This run uses the ASAP7 PDK with modified .lib files. The gates' delay, capacitance and power values were changed, so the results differ from those of the original ASAP7. The other PDK files (.lef, .gds, wire RC) are unchanged.

**src/rtl/uart_rx_pkg.sv**
```systemverilog
// Shared types and constants for the UART receiver.
// The PARITY state exists only when UART_RX_PARITY_EN is defined.
package uart_rx_pkg;

   typedef enum logic [2:0] {
      IDLE   = 3'd0,
      START  = 3'd1,
      DATA   = 3'd2,
`ifdef UART_RX_PARITY_EN
      PARITY = 3'd3,
`endif
      STOP   = 3'd4
   } state_t;

   localparam int PRESCALE_8  = 8;
   localparam int PRESCALE_16 = 16;
   localparam int PRESCALE_32 = 32;

   localparam logic EVEN = 1'b0;
   localparam logic ODD  = 1'b1;

endpackage

```
**src/rtl/uart_rx_data_sampling.sv**
```systemverilog
// Mid-bit oversampler: takes three samples around the bit centre and
// reports their majority together with a strobe on the third sample.
module data_sampling #(
   parameter int PRESCALE_WIDTH = 6
) (
   input  logic                      clk,
   input  logic                      reset,
   input  logic                      i_rx,
   input  logic [PRESCALE_WIDTH-1:0] i_edge_cnt,
   input  logic [PRESCALE_WIDTH-1:0] i_prescale,
   output logic                      o_bit,
   output logic                      o_done
);

   logic [PRESCALE_WIDTH-1:0] w_mid;
   logic                      r_s0, r_s1;

   assign w_mid = i_prescale >> 1;

   always_ff @(posedge clk) begin
      if (reset) begin
         r_s0 <= 1'b0;
         r_s1 <= 1'b0;
      end else begin
         if (i_edge_cnt == w_mid - PRESCALE_WIDTH'(1)) r_s0 <= i_rx;
         if (i_edge_cnt == w_mid)                      r_s1 <= i_rx;
      end
   end

   // Third sample is used live so the result is available on its own cycle.
   assign o_done = (i_edge_cnt == w_mid + PRESCALE_WIDTH'(1));
   assign o_bit  = (r_s0 & r_s1) | (r_s0 & i_rx) | (r_s1 & i_rx);

endmodule

```
**src/rtl/uart_rx.sv**
```systemverilog
// UART receiver: 2-flop synchronizer, oversampling FSM, parity/stop checks.
// Optional parity support is compiled in with UART_RX_PARITY_EN.
module uart_rx
   import uart_rx_pkg::*;
#(
   parameter int FRAME_WIDTH    = 8,
   parameter int PRESCALE_WIDTH = 6
) (
   input  logic                      clk,
   input  logic                      reset,
   input  logic                      RX_IN,
   input  logic [PRESCALE_WIDTH-1:0] Prescale,
   input  logic                      par_en,
   input  logic                      PAR_TYP,
   output logic [FRAME_WIDTH-1:0]    P_DATA,
   output logic                      Data_Valid,
   output logic                      par_err,
   output logic                      stp_err,
   output logic                      busy
);

   localparam int BCW = (FRAME_WIDTH > 1) ? $clog2(FRAME_WIDTH) : 1;

   state_t                    r_state;
   logic                      r_sync1, r_sync2;
   logic                      w_rx;
   logic [PRESCALE_WIDTH-1:0] r_edge_cnt, r_prescale, w_prescale_norm;
   logic [BCW-1:0]            r_bit_cnt;
   logic [FRAME_WIDTH-1:0]    r_shift, r_p_data;
   logic                      r_data_valid, r_stp_err, r_busy, r_bit;
   logic                      w_bit, w_done, w_bit_end, w_good;

`ifdef UART_RX_PARITY_EN
   logic                      r_par_en, r_par_typ, r_par_err;
   assign w_good  = ~r_par_err;
   assign par_err = r_par_err;
`else
   logic                      w_unused;
   assign w_unused = &{1'b0, par_en, PAR_TYP};
   assign w_good   = 1'b1;
   assign par_err  = 1'b0;
`endif

   assign w_rx      = r_sync2;
   assign w_bit_end = (r_edge_cnt == r_prescale - PRESCALE_WIDTH'(1));

   // Anything other than 16 or 32 falls back to 8 cycles per bit.
   assign w_prescale_norm =
      (Prescale == PRESCALE_WIDTH'(PRESCALE_16) || Prescale == PRESCALE_WIDTH'(PRESCALE_32))
      ? Prescale : PRESCALE_WIDTH'(PRESCALE_8);

   data_sampling #(.PRESCALE_WIDTH(PRESCALE_WIDTH)) u_sampler (
      .clk        (clk),
      .reset      (reset),
      .i_rx       (w_rx),
      .i_edge_cnt (r_edge_cnt),
      .i_prescale (r_prescale),
      .o_bit      (w_bit),
      .o_done     (w_done)
   );

   always_ff @(posedge clk) begin
      if (reset) begin
         r_state      <= IDLE;
         r_sync1      <= 1'b1;
         r_sync2      <= 1'b1;
         r_edge_cnt   <= '0;
         r_prescale   <= '0;
         r_bit_cnt    <= '0;
         r_shift      <= '0;
         r_p_data     <= '0;
         r_data_valid <= 1'b0;
         r_stp_err    <= 1'b0;
         r_busy       <= 1'b0;
         r_bit        <= 1'b0;
`ifdef UART_RX_PARITY_EN
         r_par_en     <= 1'b0;
         r_par_typ    <= 1'b0;
         r_par_err    <= 1'b0;
`endif
      end else begin
         r_sync1      <= RX_IN;
         r_sync2      <= r_sync1;
         r_data_valid <= 1'b0;
         if (w_done) r_bit <= w_bit;
         if (r_state != IDLE)
            r_edge_cnt <= w_bit_end ? '0 : r_edge_cnt + PRESCALE_WIDTH'(1);

         case (r_state)
            IDLE: begin
               if (!w_rx) begin
                  r_state    <= START;
                  r_edge_cnt <= '0;
                  r_bit_cnt  <= '0;
                  r_prescale <= w_prescale_norm;
                  r_stp_err  <= 1'b0;
                  r_busy     <= 1'b1;
`ifdef UART_RX_PARITY_EN
                  r_par_en   <= par_en;
                  r_par_typ  <= PAR_TYP;
                  r_par_err  <= 1'b0;
`endif
               end
            end
            START: begin
               // A start bit that reads high at mid-bit was a glitch.
               if (w_bit_end) begin
                  if (r_bit) begin
                     r_state <= IDLE;
                     r_busy  <= 1'b0;
                  end else begin
                     r_state <= DATA;
                  end
               end
            end
            DATA: begin
               if (w_done) r_shift <= {w_bit, r_shift[FRAME_WIDTH-1:1]};
               if (w_bit_end) begin
                  if (r_bit_cnt == BCW'(FRAME_WIDTH - 1)) begin
                     r_bit_cnt <= '0;
`ifdef UART_RX_PARITY_EN
                     r_state   <= r_par_en ? PARITY : STOP;
`else
                     r_state   <= STOP;
`endif
                  end else begin
                     r_bit_cnt <= r_bit_cnt + BCW'(1);
                  end
               end
            end
`ifdef UART_RX_PARITY_EN
            PARITY: begin
               if (w_done) r_par_err <= w_bit ^ (^r_shift) ^ (r_par_typ == ODD);
               if (w_bit_end) r_state <= STOP;
            end
`endif
            STOP: begin
               if (w_done) begin
                  if (!w_bit) begin
                     r_stp_err <= 1'b1;
                  end else if (w_good) begin
                     r_data_valid <= 1'b1;
                     r_p_data     <= r_shift;
                  end
               end
               if (w_bit_end) begin
                  r_state <= IDLE;
                  r_busy  <= 1'b0;
               end
            end
            default: begin
               r_state <= IDLE;
               r_busy  <= 1'b0;
            end
         endcase
      end
   end

   assign P_DATA     = r_p_data;
   assign Data_Valid = r_data_valid;
   assign stp_err    = r_stp_err;
   assign busy       = r_busy;

endmodule

```
**config.mk**
```make
export PLATFORM = asap7
export DESIGN_NAME = uart_rx
export DESIGN_NICKNAME = d
export VERILOG_FILES = /design/src/rtl/uart_rx_pkg.sv /design/src/rtl/uart_rx_data_sampling.sv /design/src/rtl/uart_rx.sv
export SDC_FILE = /design/constraint.sdc
export NUM_CORES = 1
export LEC_CHECK = 0
export ABC_AREA = 1
export BC_NLDM_LIB_FILES = /design/modified/asap7sc7p5t_AO_RVT_FF_nldm_211120.lib /design/modified/asap7sc7p5t_INVBUF_RVT_FF_nldm_220122.lib /design/modified/asap7sc7p5t_OA_RVT_FF_nldm_211120.lib /design/modified/asap7sc7p5t_SIMPLE_RVT_FF_nldm_211120.lib /design/modified/asap7sc7p5t_SEQ_RVT_FF_nldm_220123.lib
export BUFFER_PORTS_ARGS = -buffer_cell BUFx4_ASAP7_75t_R
export CORE_ASPECT_RATIO = 0.6
export CORE_MARGIN = 3
export CORE_UTILIZATION = 45
export CORNER = BC
export DETAILED_ROUTE_END_ITERATION = 10
export PLACE_DENSITY = 0.75
export SKIP_CTS_REPAIR_TIMING = 1
export SLEW_MARGIN = 20
export SYNTH_ARGS = -nofsm -noshare
export SYNTH_HDL_FRONTEND = slang
export SYNTH_SLANG_ARGS = --single-unit
export TNS_END_PERCENT = 5
```
**constraint.sdc**
```tcl
# times in ps, capacitances in fF
create_clock -name clk -period 420 [get_ports clk]
set_input_delay 21 -clock clk [delete_from_list [all_inputs] [get_ports clk]]
set_output_delay 21 -clock clk [all_outputs]
set_load 5 [all_outputs]
```
**asap7_excerpts/config.mk**
```make
# From asap7/config.mk (excerpt)
# A value set with ?= is a default, which the design's own settings replace.
export DONT_USE_CELLS          = *x1p*_ASAP7* *xp*_ASAP7*
export DONT_USE_CELLS          += SDF* ICG*
export MIN_ROUTING_LAYER       ?= M2
export MIN_CLK_ROUTING_LAYER   ?= M4
export MAX_ROUTING_LAYER       ?= M7
```
**asap7_excerpts/tech.lef**
```lef
# From asap7/lef/asap7_tech_1x_201209.lef (excerpt)
LAYER M1
  TYPE ROUTING ;
  DIRECTION VERTICAL ;
  PITCH 0.036 ;
  WIDTH 0.018 ;
END M1
LAYER M2
  TYPE ROUTING ;
  DIRECTION HORIZONTAL ;
  WIDTH 0.018 ;
  PITCH 0.045 0.036 ;
END M2
LAYER M3
  TYPE ROUTING ;
  DIRECTION VERTICAL ;
  PITCH 0.036 ;
  WIDTH 0.018 ;
END M3
LAYER M4
  TYPE ROUTING ;
  DIRECTION HORIZONTAL ;
  PITCH 0.048 ;
  WIDTH 0.024 ;
END M4
LAYER M5
  TYPE ROUTING ;
  DIRECTION VERTICAL ;
  PITCH 0.048 ;
  WIDTH 0.024 ;
END M5
LAYER M6
  TYPE ROUTING ;
  DIRECTION HORIZONTAL ;
  PITCH 0.064 ;
  WIDTH 0.032 ;
END M6
LAYER M7
  TYPE ROUTING ;
  DIRECTION VERTICAL ;
  PITCH 0.064 ;
  WIDTH 0.032 ;
  TYPE ROUTING ;
  DIRECTION VERTICAL ;
END M7
# From asap7/lef/asap7sc7p5t_28_R_1x_220121a.lef (excerpt)
SITE asap7sc7p5t
  CLASS CORE ;
  SIZE 0.054 BY 0.270 ;
END asap7sc7p5t
```
**asap7_excerpts/setRC.tcl**
```tcl
# From asap7/setRC.tcl (excerpt)
# Resistance in kohm and capacitance in fF, per um of wire. Final timing uses extracted values instead.
set_layer_rc -layer M2 -resistance 4.62311E-02 -capacitance 1.84542E-01
set_layer_rc -layer M3 -resistance 3.63251E-02 -capacitance 1.53955E-01
set_layer_rc -layer M4 -resistance 2.03083E-02 -capacitance 1.89434E-01
set_layer_rc -layer M5 -resistance 1.93005E-02 -capacitance 1.71593E-01
set_layer_rc -layer M6 -resistance 1.18619E-02 -capacitance 1.76146E-01
set_layer_rc -layer M7 -resistance 1.25311E-02 -capacitance 1.47030E-01
set_wire_rc -signal -resistance 3.23151E-02 -capacitance 1.73323E-01
set_wire_rc -clock -resistance 5.13971E-02 -capacitance 1.44549E-01
```
**asap7_excerpts/modified/cells.lib**
```liberty
/* Modified .lib (not the original ASAP7 values) */
/* Excerpt of the modified library that the flow read. Cells: for some kinds of gate, the type with
   the most instances after synthesis of the first run. It also covers part of the worst setup path
   after synthesis of the first run. Delay tables are given for some arcs of that path, cut to the
   rows and columns near its slews and loads. Of an arc's conditions, only those that set its delay
   on the path are kept. The other tables are samples, cut to their first index points. Units and
   nominal conditions, the same in each file, are given once. Other cells, attributes and tables are
   omitted. */
/* /design/modified/asap7sc7p5t_AO_RVT_FF_nldm_211120.lib (modified) */
library (asap7sc7p5t_AO_RVT_FF_nldm_211120) {
  delay_model : table_lookup;
  capacitive_load_unit (1,ff);
  leakage_power_unit : "1pW";
  time_unit : "1ps";
  voltage_unit : "1V";
  nom_voltage : 0.77;
  lu_table_template (delay_template_7x7_x1) {
    variable_1 : input_net_transition;
    variable_2 : total_output_net_capacitance;
  }
  cell (AOI21x1_ASAP7_75t_R) {
    area : 0.11664;
    leakage_power () {
      value : 75.1371;
    }
    pin (Y) {
      direction : output;
      function : "(!A1 * !B) + (!A2 * !B)";
      max_capacitance : 23.04;
      timing () {
        related_pin : "A2";
        timing_sense : negative_unate;
        timing_type : combinational;
        cell_rise (delay_template_7x7_x1) {
          index_1 ("10, 20");
          index_2 ("0.36, 0.72");
          values ( \
            "7.22196, 8.16118", \
            "8.73728, 9.84359" \
          );
        }
      }
    }
    pin (A1) {
      direction : input;
      capacitance : 1.23979;
    }
    pin (A2) {
      direction : input;
      capacitance : 1.08977;
    }
    pin (B) {
      direction : input;
      capacitance : 1.24162;
    }
  }
}
/* /design/modified/asap7sc7p5t_INVBUF_RVT_FF_nldm_220122.lib (modified) */
library (asap7sc7p5t_INVBUF_RVT_FF_nldm_211120) {
  lu_table_template (delay_template_7x7_x1) {
    variable_1 : input_net_transition;
    variable_2 : total_output_net_capacitance;
  }
  cell (BUFx2_ASAP7_75t_R) {
    area : 0.0729;
    leakage_power () {
      value : 57.4059;
    }
    pin (Y) {
      direction : output;
      function : "A";
      max_capacitance : 92.16;
      timing () {
        related_pin : "A";
        timing_sense : positive_unate;
        timing_type : combinational;
        cell_rise (delay_template_7x7_x1) {
          index_1 ("5, 10, 20");
          index_2 ("1.44, 2.88, 5.76");
          values ( \
            "10.2664, 12.1166, 15.3975", \
            "11.5, 13.3455, 16.6284", \
            "13.6862, 15.5202, 18.7947" \
          );
        }
      }
    }
    pin (A) {
      direction : input;
      capacitance : 0.703991;
    }
  }
  cell (INVx1_ASAP7_75t_R) {
    area : 0.04374;
    leakage_power () {
      value : 24.7883;
    }
    pin (Y) {
      direction : output;
      function : "!A";
      max_capacitance : 46.08;
    }
    pin (A) {
      direction : input;
      capacitance : 0.55381;
    }
  }
  cell (INVx4_ASAP7_75t_R) {
    area : 0.08748;
    pin (Y) {
      direction : output;
      function : "!A";
      max_capacitance : 184.32;
      timing () {
        related_pin : "A";
        timing_sense : negative_unate;
        timing_type : combinational;
        cell_rise (delay_template_7x7_x1) {
          index_1 ("10, 20");
          index_2 ("2.88, 5.76");
          values ( \
            "6.88288, 9.35499", \
            "9.03652, 12.2679" \
          );
        }
      }
    }
    pin (A) {
      direction : input;
      capacitance : 2.10057;
    }
  }
}
/* /design/modified/asap7sc7p5t_OA_RVT_FF_nldm_211120.lib (modified) */
library (asap7sc7p5t_OA_RVT_FF_nldm_211120) {
  lu_table_template (delay_template_7x7_x1) {
    variable_1 : input_net_transition;
    variable_2 : total_output_net_capacitance;
  }
  cell (OA21x2_ASAP7_75t_R) {
    area : 0.10206;
    leakage_power () {
      value : 65.1162;
    }
    pin (Y) {
      direction : output;
      function : "(A1 * B) + (A2 * B)";
      max_capacitance : 92.16;
      timing () {
        related_pin : "A1";
        timing_sense : positive_unate;
        timing_type : combinational;
        cell_rise (delay_template_7x7_x1) {
          index_1 ("5, 10");
          index_2 ("1.44, 2.88");
          values ( \
            "21.3031, 24.75", \
            "23.2937, 26.7413" \
          );
        }
      }
    }
    pin (A1) {
      direction : input;
      capacitance : 0.575072;
    }
    pin (A2) {
      direction : input;
      capacitance : 0.603096;
    }
    pin (B) {
      direction : input;
      capacitance : 0.591779;
    }
  }
}
/* /design/modified/asap7sc7p5t_SIMPLE_RVT_FF_nldm_211120.lib (modified) */
library (asap7sc7p5t_SIMPLE_RVT_FF_nldm_250407) {
  lu_table_template (delay_template_7x7) {
    variable_1 : input_net_transition;
    variable_2 : total_output_net_capacitance;
  }
  power_lut_template (power_template_7x7) {
    variable_1 : input_transition_time;
    variable_2 : total_output_net_capacitance;
  }
  cell (AND3x1_ASAP7_75t_R) {
    area : 0.08748;
    cell_leakage_power : 74.1546;
    leakage_power () {
      value : 74.1546;
    }
    pin (Y) {
      direction : output;
      function : "(A * B * C)";
      max_capacitance : 46.08;
      timing () {
        related_pin : "A";
        timing_sense : positive_unate;
        timing_type : combinational;
        cell_rise (delay_template_7x7) {
          index_1 ("5, 10");
          index_2 ("0.72, 1.44, 2.88");
          values ( \
            "21.6464, 25.1645, 31.1719", \
            "23.3721, 26.8707, 32.8687" \
          );
        }
      }
    }
    pin (A) {
      direction : input;
      capacitance : 0.692521;
    }
    pin (B) {
      direction : input;
      capacitance : 0.649194;
    }
    pin (C) {
      direction : input;
      capacitance : 0.684142;
    }
  }
  cell (MAJx2_ASAP7_75t_R) {
    area : 0.13122;
    cell_leakage_power : 123.116;
    leakage_power () {
      value : 123.116;
    }
    pin (Y) {
      direction : output;
      function : "(A * B) + (A * C) + (B * C)";
      max_capacitance : 92.16;
      timing () {
        related_pin : "A";
        timing_sense : positive_unate;
        timing_type : combinational;
        cell_rise (delay_template_7x7) {
          index_1 ("5, 10, 20");
          index_2 ("1.44, 2.88");
          values ( \
            "15.2387, 17.5963", \
            "16.5631, 18.9171", \
            "19.183, 21.53" \
          );
        }
      }
    }
    pin (A) {
      direction : input;
      capacitance : 0.541273;
    }
    pin (B) {
      direction : input;
      capacitance : 1.02557;
    }
    pin (C) {
      direction : input;
      capacitance : 0.883189;
    }
  }
  cell (NAND2x1_ASAP7_75t_R) {
    area : 0.08748;
    cell_leakage_power : 86.8971;
    leakage_power () {
      value : 86.8971;
    }
    pin (Y) {
      direction : output;
      function : "(!A) + (!B)";
      max_capacitance : 46.08;
      timing () {
        related_pin : "B";
        timing_sense : negative_unate;
        timing_type : combinational;
        cell_fall (delay_template_7x7) {
          index_1 ("10, 20, 40");
          index_2 ("0.72, 1.44");
          values ( \
            "5.09597, 6.59842", \
            "6.17171, 8.16611", \
            "7.39136, 10.0679" \
          );
        }
      }
      internal_power () {
        related_pin : "B";
        rise_power (power_template_7x7) {
          index_1 ("5, 10, 20");
          index_2 ("0.72, 1.44, 2.88");
          values ( \
            "0.300431, 0.328468, 0.354121", \
            "0.274011, 0.298336, 0.326629", \
            "0.26467, 0.279222, 0.298745" \
          );
        }
      }
    }
    pin (A) {
      direction : input;
      capacitance : 1.12214;
    }
    pin (B) {
      direction : input;
      capacitance : 1.12377;
    }
  }
  cell (NOR2x1_ASAP7_75t_R) {
    area : 0.08748;
    cell_leakage_power : 25.6888;
    leakage_power () {
      value : 25.6888;
    }
    pin (Y) {
      direction : output;
      function : "(!A * !B)";
      max_capacitance : 46.08;
      internal_power () {
        related_pin : "B";
        rise_power (power_template_7x7) {
          index_1 ("5, 10, 20");
          index_2 ("0.72, 1.44, 2.88");
          values ( \
            "0.751782, 0.769156, 0.783129", \
            "0.732466, 0.746874, 0.765861", \
            "0.729053, 0.736363, 0.748472" \
          );
        }
      }
    }
    pin (A) {
      direction : input;
      capacitance : 0.871552;
    }
    pin (B) {
      direction : input;
      capacitance : 0.883352;
    }
  }
  cell (NOR3x2_ASAP7_75t_R) {
    area : 0.2916;
    pin (Y) {
      direction : output;
      function : "(!A * !B * !C)";
      max_capacitance : 92.16;
      timing () {
        related_pin : "B";
        timing_sense : negative_unate;
        timing_type : combinational;
        cell_fall (delay_template_7x7) {
          index_1 ("20, 40");
          index_2 ("1.44, 2.88, 5.76");
          values ( \
            "11.306, 13.2738, 16.6527", \
            "14.4986, 17.0011, 21.3817" \
          );
        }
      }
    }
    pin (A) {
      direction : input;
      capacitance : 2.32038;
    }
    pin (B) {
      direction : input;
      capacitance : 2.26835;
    }
    pin (C) {
      direction : input;
      capacitance : 2.1055;
    }
  }
  cell (OR5x1_ASAP7_75t_R) {
    area : 0.11664;
    cell_leakage_power : 66.552;
    leakage_power () {
      value : 66.552;
    }
    pin (Y) {
      direction : output;
      function : "(A) + (B) + (C) + (D) + (E)";
      max_capacitance : 46.08;
      timing () {
        related_pin : "A";
        timing_sense : positive_unate;
        timing_type : combinational;
        cell_rise (delay_template_7x7) {
          index_1 ("5, 10");
          index_2 ("0.72, 1.44, 2.88");
          values ( \
            "11.8193, 13.931, 17.7632", \
            "13.317, 15.4284, 19.2698" \
          );
        }
      }
    }
    pin (A) {
      direction : input;
      capacitance : 0.544646;
    }
    pin (B) {
      direction : input;
      capacitance : 0.501579;
    }
    pin (C) {
      direction : input;
      capacitance : 0.499655;
    }
    pin (D) {
      direction : input;
      capacitance : 0.500045;
    }
    pin (E) {
      direction : input;
      capacitance : 0.539183;
    }
  }
  cell (TIELOx1_ASAP7_75t_R) {
    area : 0.04374;
    cell_leakage_power : 1.72956;
    leakage_power () {
      value : 1.72956;
    }
    pin (L) {
      direction : output;
      function : "0";
    }
  }
  cell (XOR2x1_ASAP7_75t_R) {
    area : 0.17496;
    pin (Y) {
      direction : output;
      function : "(A * !B) + (!A * B)";
      max_capacitance : 46.08;
      timing () {
        related_pin : "B";
        timing_sense : positive_unate;
        timing_type : combinational;
        when : "!A";
        cell_rise (delay_template_7x7) {
          index_1 ("40, 80, 160");
          index_2 ("2.88, 5.76");
          values ( \
            "28.4, 36.5338", \
            "32.4713, 40.7245", \
            "37.2093, 45.4334" \
          );
        }
      }
    }
    pin (A) {
      direction : input;
      capacitance : 1.37736;
    }
    pin (B) {
      direction : input;
      capacitance : 1.37451;
    }
  }
  cell (XOR2x2_ASAP7_75t_R) {
    area : 0.16038;
    cell_leakage_power : 192.418;
    leakage_power () {
      value : 192.418;
    }
    pin (Y) {
      direction : output;
      function : "(A * !B) + (!A * B)";
      max_capacitance : 92.16;
    }
    pin (A) {
      direction : input;
      capacitance : 0.806619;
    }
    pin (B) {
      direction : input;
      capacitance : 0.876209;
    }
  }
}
/* /design/modified/asap7sc7p5t_SEQ_RVT_FF_nldm_220123.lib (modified) */
library (asap7sc7p5t_SEQ_RVT_FF_nldm_220123) {
  lu_table_template (delay_template_7x7) {
    variable_1 : input_net_transition;
    variable_2 : total_output_net_capacitance;
  }
  power_lut_template (passive_power_template_7x1) {
    variable_1 : input_transition_time;
  }
  cell (DFFHQNx1_ASAP7_75t_R) {
    area : 0.2916;
    leakage_power () {
      value : 153.712;
    }
    pin (QN) {
      direction : output;
      function : "IQN";
      max_capacitance : 46.08;
      timing () {
        related_pin : "CLK";
        timing_sense : non_unate;
        timing_type : rising_edge;
        cell_rise (delay_template_7x7) {
          index_1 ("5, 10");
          index_2 ("2.88, 5.76, 11.52, 23.04");
          values ( \
            "53.1661, 64.5619, 84.5097, 122.518", \
            "55.0903, 66.5116, 86.4759, 124.469" \
          );
        }
      }
    }
    pin (CLK) {
      direction : input;
      capacitance : 0.464589;
      internal_power () {
        when : "(!D * !QN)";
        fall_power (passive_power_template_7x1) {
          index_1 ("5, 10, 20");
          values ( \
            "1.2117, 1.20192, 1.19321" \
          );
        }
      }
    }
    pin (D) {
      direction : input;
      capacitance : 0.553001;
    }
    ff (IQN,IQNN) {
      clocked_on : "CLK";
      next_state : "!D";
    }
  }
}
```
Results with the modified .lib:
=== Word level (Yosys, flattened, before mapping) ===
Cells that the tools add are included.

* $add $sub $neg: 5
* Equal/unequal tests: 18
* Mux-type cells: 26
* Bitwise operators: 9
* Reductions and logical operators: 13

{| class="wikitable"
|+ Operators with widths
! operator !! number
|-
| $mux 6 || 5
|-
| $mux 3 || 8
|-
| $eq 6x6->1 || 3
|-
| $ne 2x2->1 const B || 7
|-
| $pmux 3 s4 || 1
|-
| $reduce_and 5->1 || 2
|-
| $mux 1 || 8
|-
| $add 5x1->6 const B || 1
|-
| $add 6x1->6 const B || 1
|-
| $eq 3x3->1 const B || 2
|-
| $eq 6x5->1 || 1
|-
| $eq 6x5->1 const B || 1
|-
| $eq 6x6->1 const B || 1
|-
| $pmux 3 s2 || 1
|-
| $reduce_and 3->1 || 2
|-
| $sub 5x1->6 const B || 1
|-
| $sub 6x1->6 const B || 1
|-
| $not 1->1 || 4
|-
| $pmux 1 s4 || 1
|-
| $reduce_and 2->1 || 2
|-
| $reduce_and 4->1 || 1
|-
| $reduce_bool 2->1 || 2
|-
| $add 3x1->3 const B || 1
|-
| $and 1x1->1 || 3
|-
| 10 further kinds || 11
|}

* Flip-flop bits (word level): 42
* Input port bits: 11
* Output and inout bits: 12
* Word-level logic and storage cells: 85

=== Logic depth before layout (Yosys ltp) ===
Gate-level depths: netlist of the first run.

* Depth in word-level cells: 6
* Gate-level depth with buffers: 9
* Gate-level depth less buffers: 9

=== Modules after synthesis ===
From an unflattened synthesis of the first run, not the netlist that was laid out.

* Cells, all modules: 308
* Area total of the unflattened synthesis: 37.821 um^2

{| class="wikitable"
|+ Modules (own cells, without submodules)
! module !! instances !! cells each !! area an instance (um^2) !! sequential area each (um^2)
|-
| uart_rx || 1 || 215 || 28.387 || 10.789
|-
| data_sampling || 1 || 93 || 9.433 || 0.583
|}

=== Worst setup path before layout of the first run ===
Ideal clock, no wire load.

* Path type: register to register
* Start point: reg r_prescale[3]
* End point: reg r_p_data[0] (netlist: P_DATA[0])
* Setup time: 18.5 ps
* Arrival: 190.0 ps
* Required time: 401.5 ps
* Path slack: 211.5 ps
* Cell stages (with the launch flop): 8
* Path buffers: 0
* Period minus slack after synthesis: 208.5 ps
* Cells stage by stage: DFFHQNx1 XOR2x1 NOR3x2 INVx4 NOR3x2 NAND2x2 NAND2x1 AOI21x1

* Word-level cells in the longest chain between the ends: 3

{| class="wikitable"
|+ Ends and longest elaborated chain
! item !! line !! source
|-
| start: declaration || uart_rx.sv:27 || <nowiki>logic [PRESCALE_WIDTH-1:0] r_edge_cnt, r_prescale, w_prescale_norm;</nowiki>
|-
| start signal: assignment || uart_rx.sv:95 || <nowiki>r_prescale <= w_prescale_norm;</nowiki>
|-
| $add 5x1->6 || uart_rx_data_sampling.sv:31 || <nowiki>assign o_done = (i_edge_cnt == w_mid + PRESCALE_WIDTH'(1));</nowiki>
|-
| $eq 6x6->1 || uart_rx_data_sampling.sv:31 ||
|-
| $reduce_and 3->1 (no line) || n/a ||
|-
| end signal: assignment || uart_rx.sv:143 || <nowiki>r_p_data <= r_shift;</nowiki>
|-
| end: declaration || uart_rx.sv:29 || <nowiki>logic [FRAME_WIDTH-1:0] r_shift, r_p_data;</nowiki>
|}

No other way between the ends.
A chain may end at the register's enable or synchronous reset.

=== Worst setup path after layout of the first run ===
* Start point: reg r_prescale[3]
* End point: reg r_p_data[5] (netlist: P_DATA[5])

Same word-level chain as after synthesis.

=== Use of the excerpt's cells after synthesis of the first run ===
{| class="wikitable"
|+ Instances and area
! cell !! number !! area of all instances (um^2)
|-
| DFFHQNx1 || 39 || 11.372
|-
| INVx1 || 39 || 1.706
|-
| NAND2x1 || 38 || 3.324
|-
| NOR2x1 || 32 || 2.799
|-
| AOI21x1 || 23 || 2.683
|-
| XOR2x2 || 8 || 1.283
|-
| BUFx2 || 5 || 0.364
|-
| XOR2x1 || 3 || 0.525
|-
| OA21x2 || 3 || 0.306
|-
| NOR3x2 || 2 || 0.583
|-
| AND3x1 || 2 || 0.175
|-
| MAJx2 || 1 || 0.131
|-
| OR5x1 || 1 || 0.117
|-
| INVx4 || 1 || 0.087
|-
| TIELOx1 || 1 || 0.044
|-
| types not in the excerpt (16) || 54 || 7.348
|-
| total || 252 || 32.849
|}

=== Slew, load and delay along the worst setup path after synthesis of the first run ===
Ideal clock, no wire load.

* Path type: register to register
* Launch clock arrival: 0.0 ps

{| class="wikitable"
|+ Arc by arc
! cell !! timing arc !! transitions !! input transition (ps) !! load capacitance (fF) !! cell delay (ps)
|-
| DFFHQNx1 || CLK -> QN || rise -> rise || 0.0 || 6.68 || 65.8
|-
| XOR2x1 || B -> Y || rise -> rise || 59.0 || 3.31 || 31.6
|-
| NOR3x2 || B -> Y || rise -> fall || 35.1 || 3.22 || 16.6
|-
| INVx4 || A -> Y || fall -> rise || 19.2 || 3.65 || 9.7
|-
| NOR3x2 || C -> Y || rise -> fall || 11.5 || 15.25 || 25.7
|-
| NAND2x2 || B -> Y || fall -> rise || 42.7 || 9.86 || 24.7
|-
| NAND2x1 || B -> Y || rise -> fall || 31.7 || 1.09 || 8.1
|-
| AOI21x1 || A2 -> Y || fall -> rise || 10.7 || 0.55 || 7.8
|}

* Arrival: 190.0 ps
* Required time: 401.5 ps
* Path slack: 211.5 ps

Results with the modified .lib:
==> results of run 1 <==
-- cells in the final DEF, fill, tap and decap left out, types with 3 or more instances in the layout --
cell type  synthesis  layout
BUFx4              0      24
AOI211x1          11      11
XOR2x1             3       3
NAND2x1           38      38
AO21x1             9       9
DFFHQNx1          39      39
INVx2              4       4
OA21x2             3       3
NOR2x1            32      32
BUFx2              5       3
AOI21x1           23      23
NAND3x1           14      14
INVx1             39      39
NAND2x2            3       3
XOR2x2             8       8
-- cell families (layout without fill, tap and decap cells) --
kind of cell	Yosys count	in the layout	synth area share [%]
XOR/XNOR	13	13	6.48
adder cells (fa/ha/maj)	1	1	0.399
AO/OA/AOI/OAI	49	49	18.4
AND/OR/NAND/NOR	98	98	32.1
other	1	1	0.133
buffers and inverters	51	75	7.86
flip-flops	39	39	34.6
-- per-stage QoR --
stage	utilization, %	setup WS, ps	hold WS (ps)
3_5_place_dp	52.4	196	35.8
3_3_place_gp	52.4	197	35.8
6_report	53.9	188	7.22
2_1_floorplan	-	211	21.5
5_1_grt	53.9	181	5.85
4_1_cts	53.6	192	-2.92
-- per-layer routing --
| metal | wire length [µm] | track usage, % | vias to the layer above |
|---|---|---|---|
| M1 | - | - | 827 |
| M2 | 239 | 7.48 | 1012 |
| M3 | 206 | 4.93 | 68 |
| M4 | 52 | 1.72 | 16 |
| M5 | 17 | 1.25 | 0 |
| M6 | 0 | 0 | 0 |
| M7 | 0 | 0 | - |
-- final cells by class --
class	count	area, µm²
Clock buffer	6	0.627
Clock inverter	2	0.190
Fill cell	359	31.4
Inverter	45	2.10
Multi-Input combinational cell	161	18.9
Sequential cell	39	11.4
Tap cell	46	1.34
Tie cell	1	0.0437
Timing Repair Buffer	22	2.16
-- worst max-delay path, stage by stage (launching register included) --
cell and delay (ps):
DFFHQNx1 75, XOR2x1 33, NOR3x2 17, INVx4 10, NOR3x2 26, NAND2x2 28
NAND2x1 9, AOI21x1 8
-- power by group through the flow --
stage / registers, mW / clock network (mW) / logic, mW
6_report: 0.261 / 0.110 / 0.124
5_1_grt: 0.261 / 0.116 / 0.130
4_1_cts: 0.261 / 0.111 / 0.123
3_5_place_dp: 0.269 / 0 / 0.123
3_3_place_gp: 0.269 / 0 / 0.123
2_1_floorplan: 0.268 / 0 / 0.111
-- registers in the layout (all words and copies together), names as in the netlist --
register / cells
busy: 1
r_state: 3
r_bit_cnt: 3
u_sampler.r_s0: 1
stp_err: 1
r_sync2: 1
P_DATA: 8
r_sync1: 1
r_edge_cnt: 6
r_shift: 8
u_sampler.r_s1: 1
r_bit: 1
Data_Valid: 1
r_prescale: 3
-- worst max-delay path by stage --
stage,startpoint,end,slack [ps],cells past startpoint
floorplan,r_prescale[3]$_SDFFE_PP0P_,P_DATA[0]$_SDFFE_PP0P_,211,7
global placement,r_prescale[3]$_SDFFE_PP0P_,P_DATA[4]$_SDFFE_PP0P_,197,7
detailed placement,r_prescale[3]$_SDFFE_PP0P_,P_DATA[4]$_SDFFE_PP0P_,196,7
CTS,r_prescale[3]$_SDFFE_PP0P_,P_DATA[5]$_SDFFE_PP0P_,192,7
global route,r_prescale[3]$_SDFFE_PP0P_,P_DATA[6]$_SDFFE_PP0P_,181,7
finish,r_prescale[3]$_SDFFE_PP0P_,P_DATA[5]$_SDFFE_PP0P_,188,7
==> metrics.md, run 1 <==
| Metric | Value |
|---|---|
| Full die area | `215 µm²` |
| Top post-synthesis cells by area | `DFFHQNx1, NAND2x1, NOR2x1` |
| Slew @ Worst Pin | `94.9 ps` |
| Static leakage | `21.0 nW` |
| F_max | `between 4 and 5 GHz` |
| Setup TNS | `0 ps` |
| R2r setup slk | `188 ps` |
| Drt first pass iters | `2` |
| Post-Synthesis Net Count | `263` |
| Hold Path Class | `in2reg` |
| Antenna cells | `0` |
| Worst vdd ir | `7.01 mV` |
| WHS Path Cells | `3` |
| Hold path startpoint | `RX_IN` |
| Total power | `0.495 mW` |
| Die H | `12.6 µm` |
| Final nets | `286` |
| RSZ-0062 raised after global routing | `no` |
| Width of the die | `17.0 µm` |
| Max_slew headroom | `70.3%` |
| Syn Std Cell Area | `approximately 33 µm²` |
| Top_reg_cell synth | `DFFHQNx1` |
| Synth top area share | `34.6%` |
| Placed cell areas | `35.6 µm²` |
| Clock sinks | `39` |
| Vias | `1923` |
| Int Pwr | `0.367 mW` |
| Routability cong. | `slightly above 0.5` |
| WL per Instance | `approximately 1.6 µm` |
| Critical path data arrival time | `250 ps` |
| Ys async rst share | `0%` |
| Ports | `23` |
| Avg Vias per Cell | `~6` |
| Synth warn | `1` |
| CTS tree | `built` |
| Total gr overflow | `0` |
| H-tree depth | `2` |
| Detailed placer's ending HPWL | `410 µm` |
| Worst-path clk slew | `15 ps` |
| Final WL | `515 µm` |
| Gate Count Post-Synth | `252` |
| R2R depth | `7` |
| Clk Latency, worst-skew pair | `34 ps` |
| Clock power frac | `between 20% and 30%` |
| Max-Cap Viols | `0` |
| Flops & latches, synth | `39` |
| R2R Path Start | `r_prescale[3]$_SDFFE_PP0P_` |
| Initial Util | `48.3%` |
| Yosys top cell by area | `DFFHQNx1` |
| Drt drc | `0` |
| Number of placement rows | `23` |
| Placed cells | `311` |
| Gate power share | `~25%` |
| Final worst path period need | `232 ps` |
| Fin crit share | `55.1%` |
| Starting DRT DRC Count | `15` |
| Sequential fraction of the synthesis area | `around 35%` |
| First-pass GRT wire length | `872 µm` |
| Vias in the first global route | `~1800` |
| # port buffers | `19` |
| Critical R2R Capture | `P_DATA[5]$_SDFFE_PP0P_` |
| Status | `finished, final reports clean` |
| Share of cells above drive strength 1 | `a little over a fifth` |
| Critical Path End Type | `register` |
| Area Overhead vs Synth | `11.7%` |
| Crit Path Class | `reg2reg` |
| Pin count of the biggest net entering global routing | `34` |
| Max clock buf depth | `2` |
| Final setup viols | `0` |
| Final Hold Vio Count | `0` |
| Max-slew violations | `0` |
| Crit path launch type | `register` |
| P_sw | `around 0.13 mW` |
| Syn avg cell area | `0.130 µm²` |
| Root Driver | `BUFx4` |
| Post-DRT Antenna Nets | `0` |
| Non-filler cells, final | `322` |
| Seq pwr share | `52.7%` |
| Most common library cells after synthesis | `DFFHQNx1, INVx1, NAND2x1` |
| CTS buffer count | `5` |
| Final setup skew | `2.57 ps` |
| Cell area after layout | `36.7 µm²` |
| Global Route Usage Sum | `3.11%` |
| WHS Endpoint | `r_sync1$_SDFF_PP1_` |
| WP data required | `between 400 and 500 ps` |
| Core footprint | `68.1 µm²` |
| Net Sw Frac | `25.8%` |
| Synth unique cells | `31` |
| Worst-path fanout max | `10` |
| Pwr Density | `13500 nW/µm²` |
(Power assumes the default switching activity.)
==> run 2: changes to the inputs <==
--- a/config.mk
+++ b/config.mk
@@ -5,7 +5,7 @@
 export SDC_FILE = /design/constraint.sdc
 export NUM_CORES = 1
 export LEC_CHECK = 0
-export ABC_AREA = 1
+export ABC_AREA = 0
 export BC_NLDM_LIB_FILES = /design/modified/asap7sc7p5t_AO_RVT_FF_nldm_211120.lib /design/modified/asap7sc7p5t_INVBUF_RVT_FF_nldm_220122.lib /design/modified/asap7sc7p5t_OA_RVT_FF_nldm_211120.lib /design/modified/asap7sc7p5t_SIMPLE_RVT_FF_nldm_211120.lib /design/modified/asap7sc7p5t_SEQ_RVT_FF_nldm_220123.lib
 export BUFFER_PORTS_ARGS = -buffer_cell BUFx4_ASAP7_75t_R
 export CORE_ASPECT_RATIO = 0.6
@@ -13,7 +13,7 @@
 export CORE_UTILIZATION = 45
 export CORNER = BC
 export DETAILED_ROUTE_END_ITERATION = 10
-export PLACE_DENSITY = 0.75
+export PLACE_DENSITY = 0.78
 export SKIP_CTS_REPAIR_TIMING = 1
 export SLEW_MARGIN = 20
 export SYNTH_ARGS = -nofsm -noshare
==> constraint.sdc (replaced) <==
# times in ps, capacitances in fF
create_clock -name clk -period 200 [get_ports clk]
set_input_delay 10 -clock clk [delete_from_list [all_inputs] [get_ports clk]]
set_output_delay 10 -clock clk [all_outputs]
set_load 5 [all_outputs]
Results with the modified .lib:
==> run 2 against run 1 <==
  * The run now ends with negative setup slack unresolved
  * Sequential cell count unchanged
  * First-iteration DRC count increased to 3.3 times the previous value
  * Clock skew increased by 0.73 ps
  * Die area decreased by 5.5%
  * Hold slack got worse by 5.9 ps
  * Clock power increased by 140%
  * Critical endpoint is now r_shift[7]$_SDFFE_PP0P_
==> metrics.md, run 2 <==
| Metric | Value |
|---|---|
| Status | `finished, violations left` |
| Failing checks | `negative setup slack` |
| Number of placement rows | `22` |
| Post-DRT Antenna Nets | `0` |
| Synth top area share | `38.2%` |
| WL per Instance | `1.79 µm` |
| Post-Place Worst Slack | `-29.4 ps` |
| Final setup skew | `3.30 ps` |
| Top-count cell post-synth | `INVx1` |
| Avg Vias per Cell | `between 6 and 7` |
| Drt drc | `0` |
| Worst-path clk slew | `roughly 20 ps` |
| Starting DRT DRC Count | `50` |
| Net Sw Frac | `about a fifth` |
| Die H | `12.3 µm` |
| Drt first pass iters | `4` |
| Gate power share | `24.5%` |
| Static leakage | `around 24 nW` |
| Post-Synthesis Net Count | `around 250` |
| Top_reg_cell synth | `DFFHQNx1` |
| Final worst path period need | `224 ps` |
| Crit path launch type | `register` |
| Ports | `23` |
| Initial Util | `around 48%` |
| Sequential fraction of the synthesis area | `38.2%` |
| Worst vdd ir | `between 10 and 15 mV` |
| F_max | `between 4 and 5 GHz` |
| Fin crit share | `112%` |
| Width of the die | `16.5 µm` |
| Area Overhead vs Synth | `23.8%` |
| Worst-path fanout max | `8` |
| Final core occ | `59.3%` |
| Most common library cells after synthesis | `INVx1, DFFHQNx1, OA211x2` |
| Clk Latency, worst-skew pair | `32 ps` |
| Final Hold Vio Count | `0` |
| Most common cell after layout, fill and taps aside | `INVx1` |
| Root Driver | `BUFx2` |
| Pwr Density | `28400 nW/µm²` |
| Gate Count Post-Synth | `235` |
| Share of cells above drive strength 1 | `45.6%` |
| Syn avg cell area | `0.127 µm²` |
| Most frequent cells in the layout | `INVx1, DFFHQNx1, BUFx3, OA211x2, NAND2x1` |
| Worst Setup Slack, final | `-24.3 ps` |
| H-tree depth | `2` |
| CTS tree | `built` |
| Final WL | `607 µm` |
| Slew @ Worst Pin | `just over 40 ps` |
| Ys async rst share | `0%` |
| Hold Path Class | `in2reg` |
| Synth warn | `1` |
| Max-slew violations | `0` |
| Max_slew headroom | `87.0%` |
| Final nets | `306` |
| RSZ-0062 raised after global routing | `yes` |
| Total power | `1.05 mW` |
| Total gr overflow | `0` |
| First-pass GRT wire length | `~950 µm` |
| Pin count of the biggest net entering global routing | `30` |
| Vias | `2197` |
| Final setup viols | `27` |
| Slowest CP cell | `DFFHQNx2` |
| Vias in the first global route | `1911` |
| Hold_ws | `1.32 ps` |
| Routability cong. | `0.548` |
| Max incr delay on CP | `~56 ps` |
| Antenna cells | `0` |
| Yosys top cell by area | `DFFHQNx1` |
| Flops & latches, synth | `39` |
| Seq pwr share | `50.7%` |
| Full die area | `203 µm²` |
| Max clock buf depth | `2` |
| # port buffers | `19` |
| Synth unique cells | `30` |
| Crit Path Class | `reg2reg` |
| Global Route Usage Sum | `under 10%` |
| Non-filler cells, final | `340` |
| Core footprint | `approximately 62 µm²` |
| Critical path, cell by cell | `XNOR2x2 > AND4x1 > AND4x1 > BUFx3 > BUFx3 > NAND2x1 > OA211x2` |
| Max-Cap Viols | `0` |
| Int Pwr | `about 0.85 mW` |
| Critical path data arrival time | `around 260 ps` |
| Critical Path End Type | `register` |
| Top post-synthesis cells by area | `DFFHQNx1, OA211x2, NAND2x1` |
| Clock power frac | `approximately a quarter` |
| Placed cells | `325` |
| P_sw | `0.200 mW` |
| CTS buffer count | `5` |
| WP data required | `233 ps` |
| Detailed placer's ending HPWL | `493 µm` |
| Clock sinks | `39` |
| Syn Std Cell Area | `29.8 µm²` |
## run 2: cell count changes after synthesis, sizes merged, moves of 7 or more
| cell | previous run | this run |
|---|---|---|
| AND3 | 2 | 9 |
| AOI21 | 23 | 3 |
| AOI211 | 11 | 1 |
| NAND2 | 41 | 22 |
| NAND3 | 15 | 0 |
| NOR2 | 33 | 5 |
| OA211 | 0 | 26 |
| OR2 | 1 | 10 |
| OR3 | 1 | 9 |
| OR4 | 1 | 8 |
| XNOR2 | 2 | 10 |
## run 2: critical path, delay by kind of cell, from the launching register on
family                    cells  cell delay (ps)
and+or+nand+nor               3               79
DFF                           1               56
AOI/OAI and AO/OA             1               33
buffers and inverters         2               28
xor gates and xnor gates      1               27
## run 2: worst paths after layout
kind	start	end	slack (ps)	depth (start not counted)
worst min register to register	r_sync1$_SDFF_PP1_	r_sync2$_SDFF_PP1_	36	1
worst min-delay path	reset	r_sync1$_SDFF_PP1_	1	3
worst max register to register	r_edge_cnt[3]$_SDFF_PP0_	r_shift[7]$_SDFFE_PP0P_	-24	7
worst max-delay path	r_edge_cnt[3]$_SDFF_PP0_	r_shift[7]$_SDFFE_PP0P_	-24	7
## run 2: layout make-up
class,count,area (µm²)
Clock buffer,7,0.831
Clock inverter,1,0.0437
Fill cell,340,25.3
Inverter,40,1.75
Multi-Input combinational cell,144,15.7
Sequential cell,39,11.4
Tap cell,44,1.28
Tie cell,1,0.0437
Timing Repair Buffer,64,5.85
## run 2: power by group through the flow
stage / Combinational (mW) / Clock [mW] / Sequential, mW
2_1_floorplan: 0.156 / 0 / 0.556
3_3_place_gp: 0.249 / 0 / 0.551
3_5_place_dp: 0.251 / 0 / 0.551
4_1_cts: 0.252 / 0.262 / 0.531
5_1_grt: 0.265 / 0.269 / 0.531
6_report: 0.257 / 0.260 / 0.531
## run 2: logic make-up (layout without fill, tap and decap cells)
kind of cell,count (synthesis),in the layout,synth area share (%)
buf+inv,51,112,9.05
fa+ha+maj,1,1,0.440
simple gates,75,75,23.5
flops,39,39,38.2
other cells,1,1,0.147
compound gates,52,52,19.9
xor+xnor,16,16,8.81
## run 2: per-layer routing
metal | vias up | track usage, % | routed length (µm)
M1 | 905 | - | -
M2 | 1134 | 9.34 | 267
M3 | 148 | 5.41 | 226
M4 | 10 | 2.66 | 108
M5 | 0 | 0.417 | 5
M6 | 0 | 0 | 0
M7 | - | 0 | 0
## run 2: metrics by stage
step | instance area (µm²) | TNS [ps]
6_report | 36.9 | -398
2_1_floorplan | 29.8 | -799
3_3_place_gp | 35.5 | -526
3_5_place_dp | 35.5 | -576
4_1_cts | 36.3 | -465
5_1_grt | 36.9 | -558
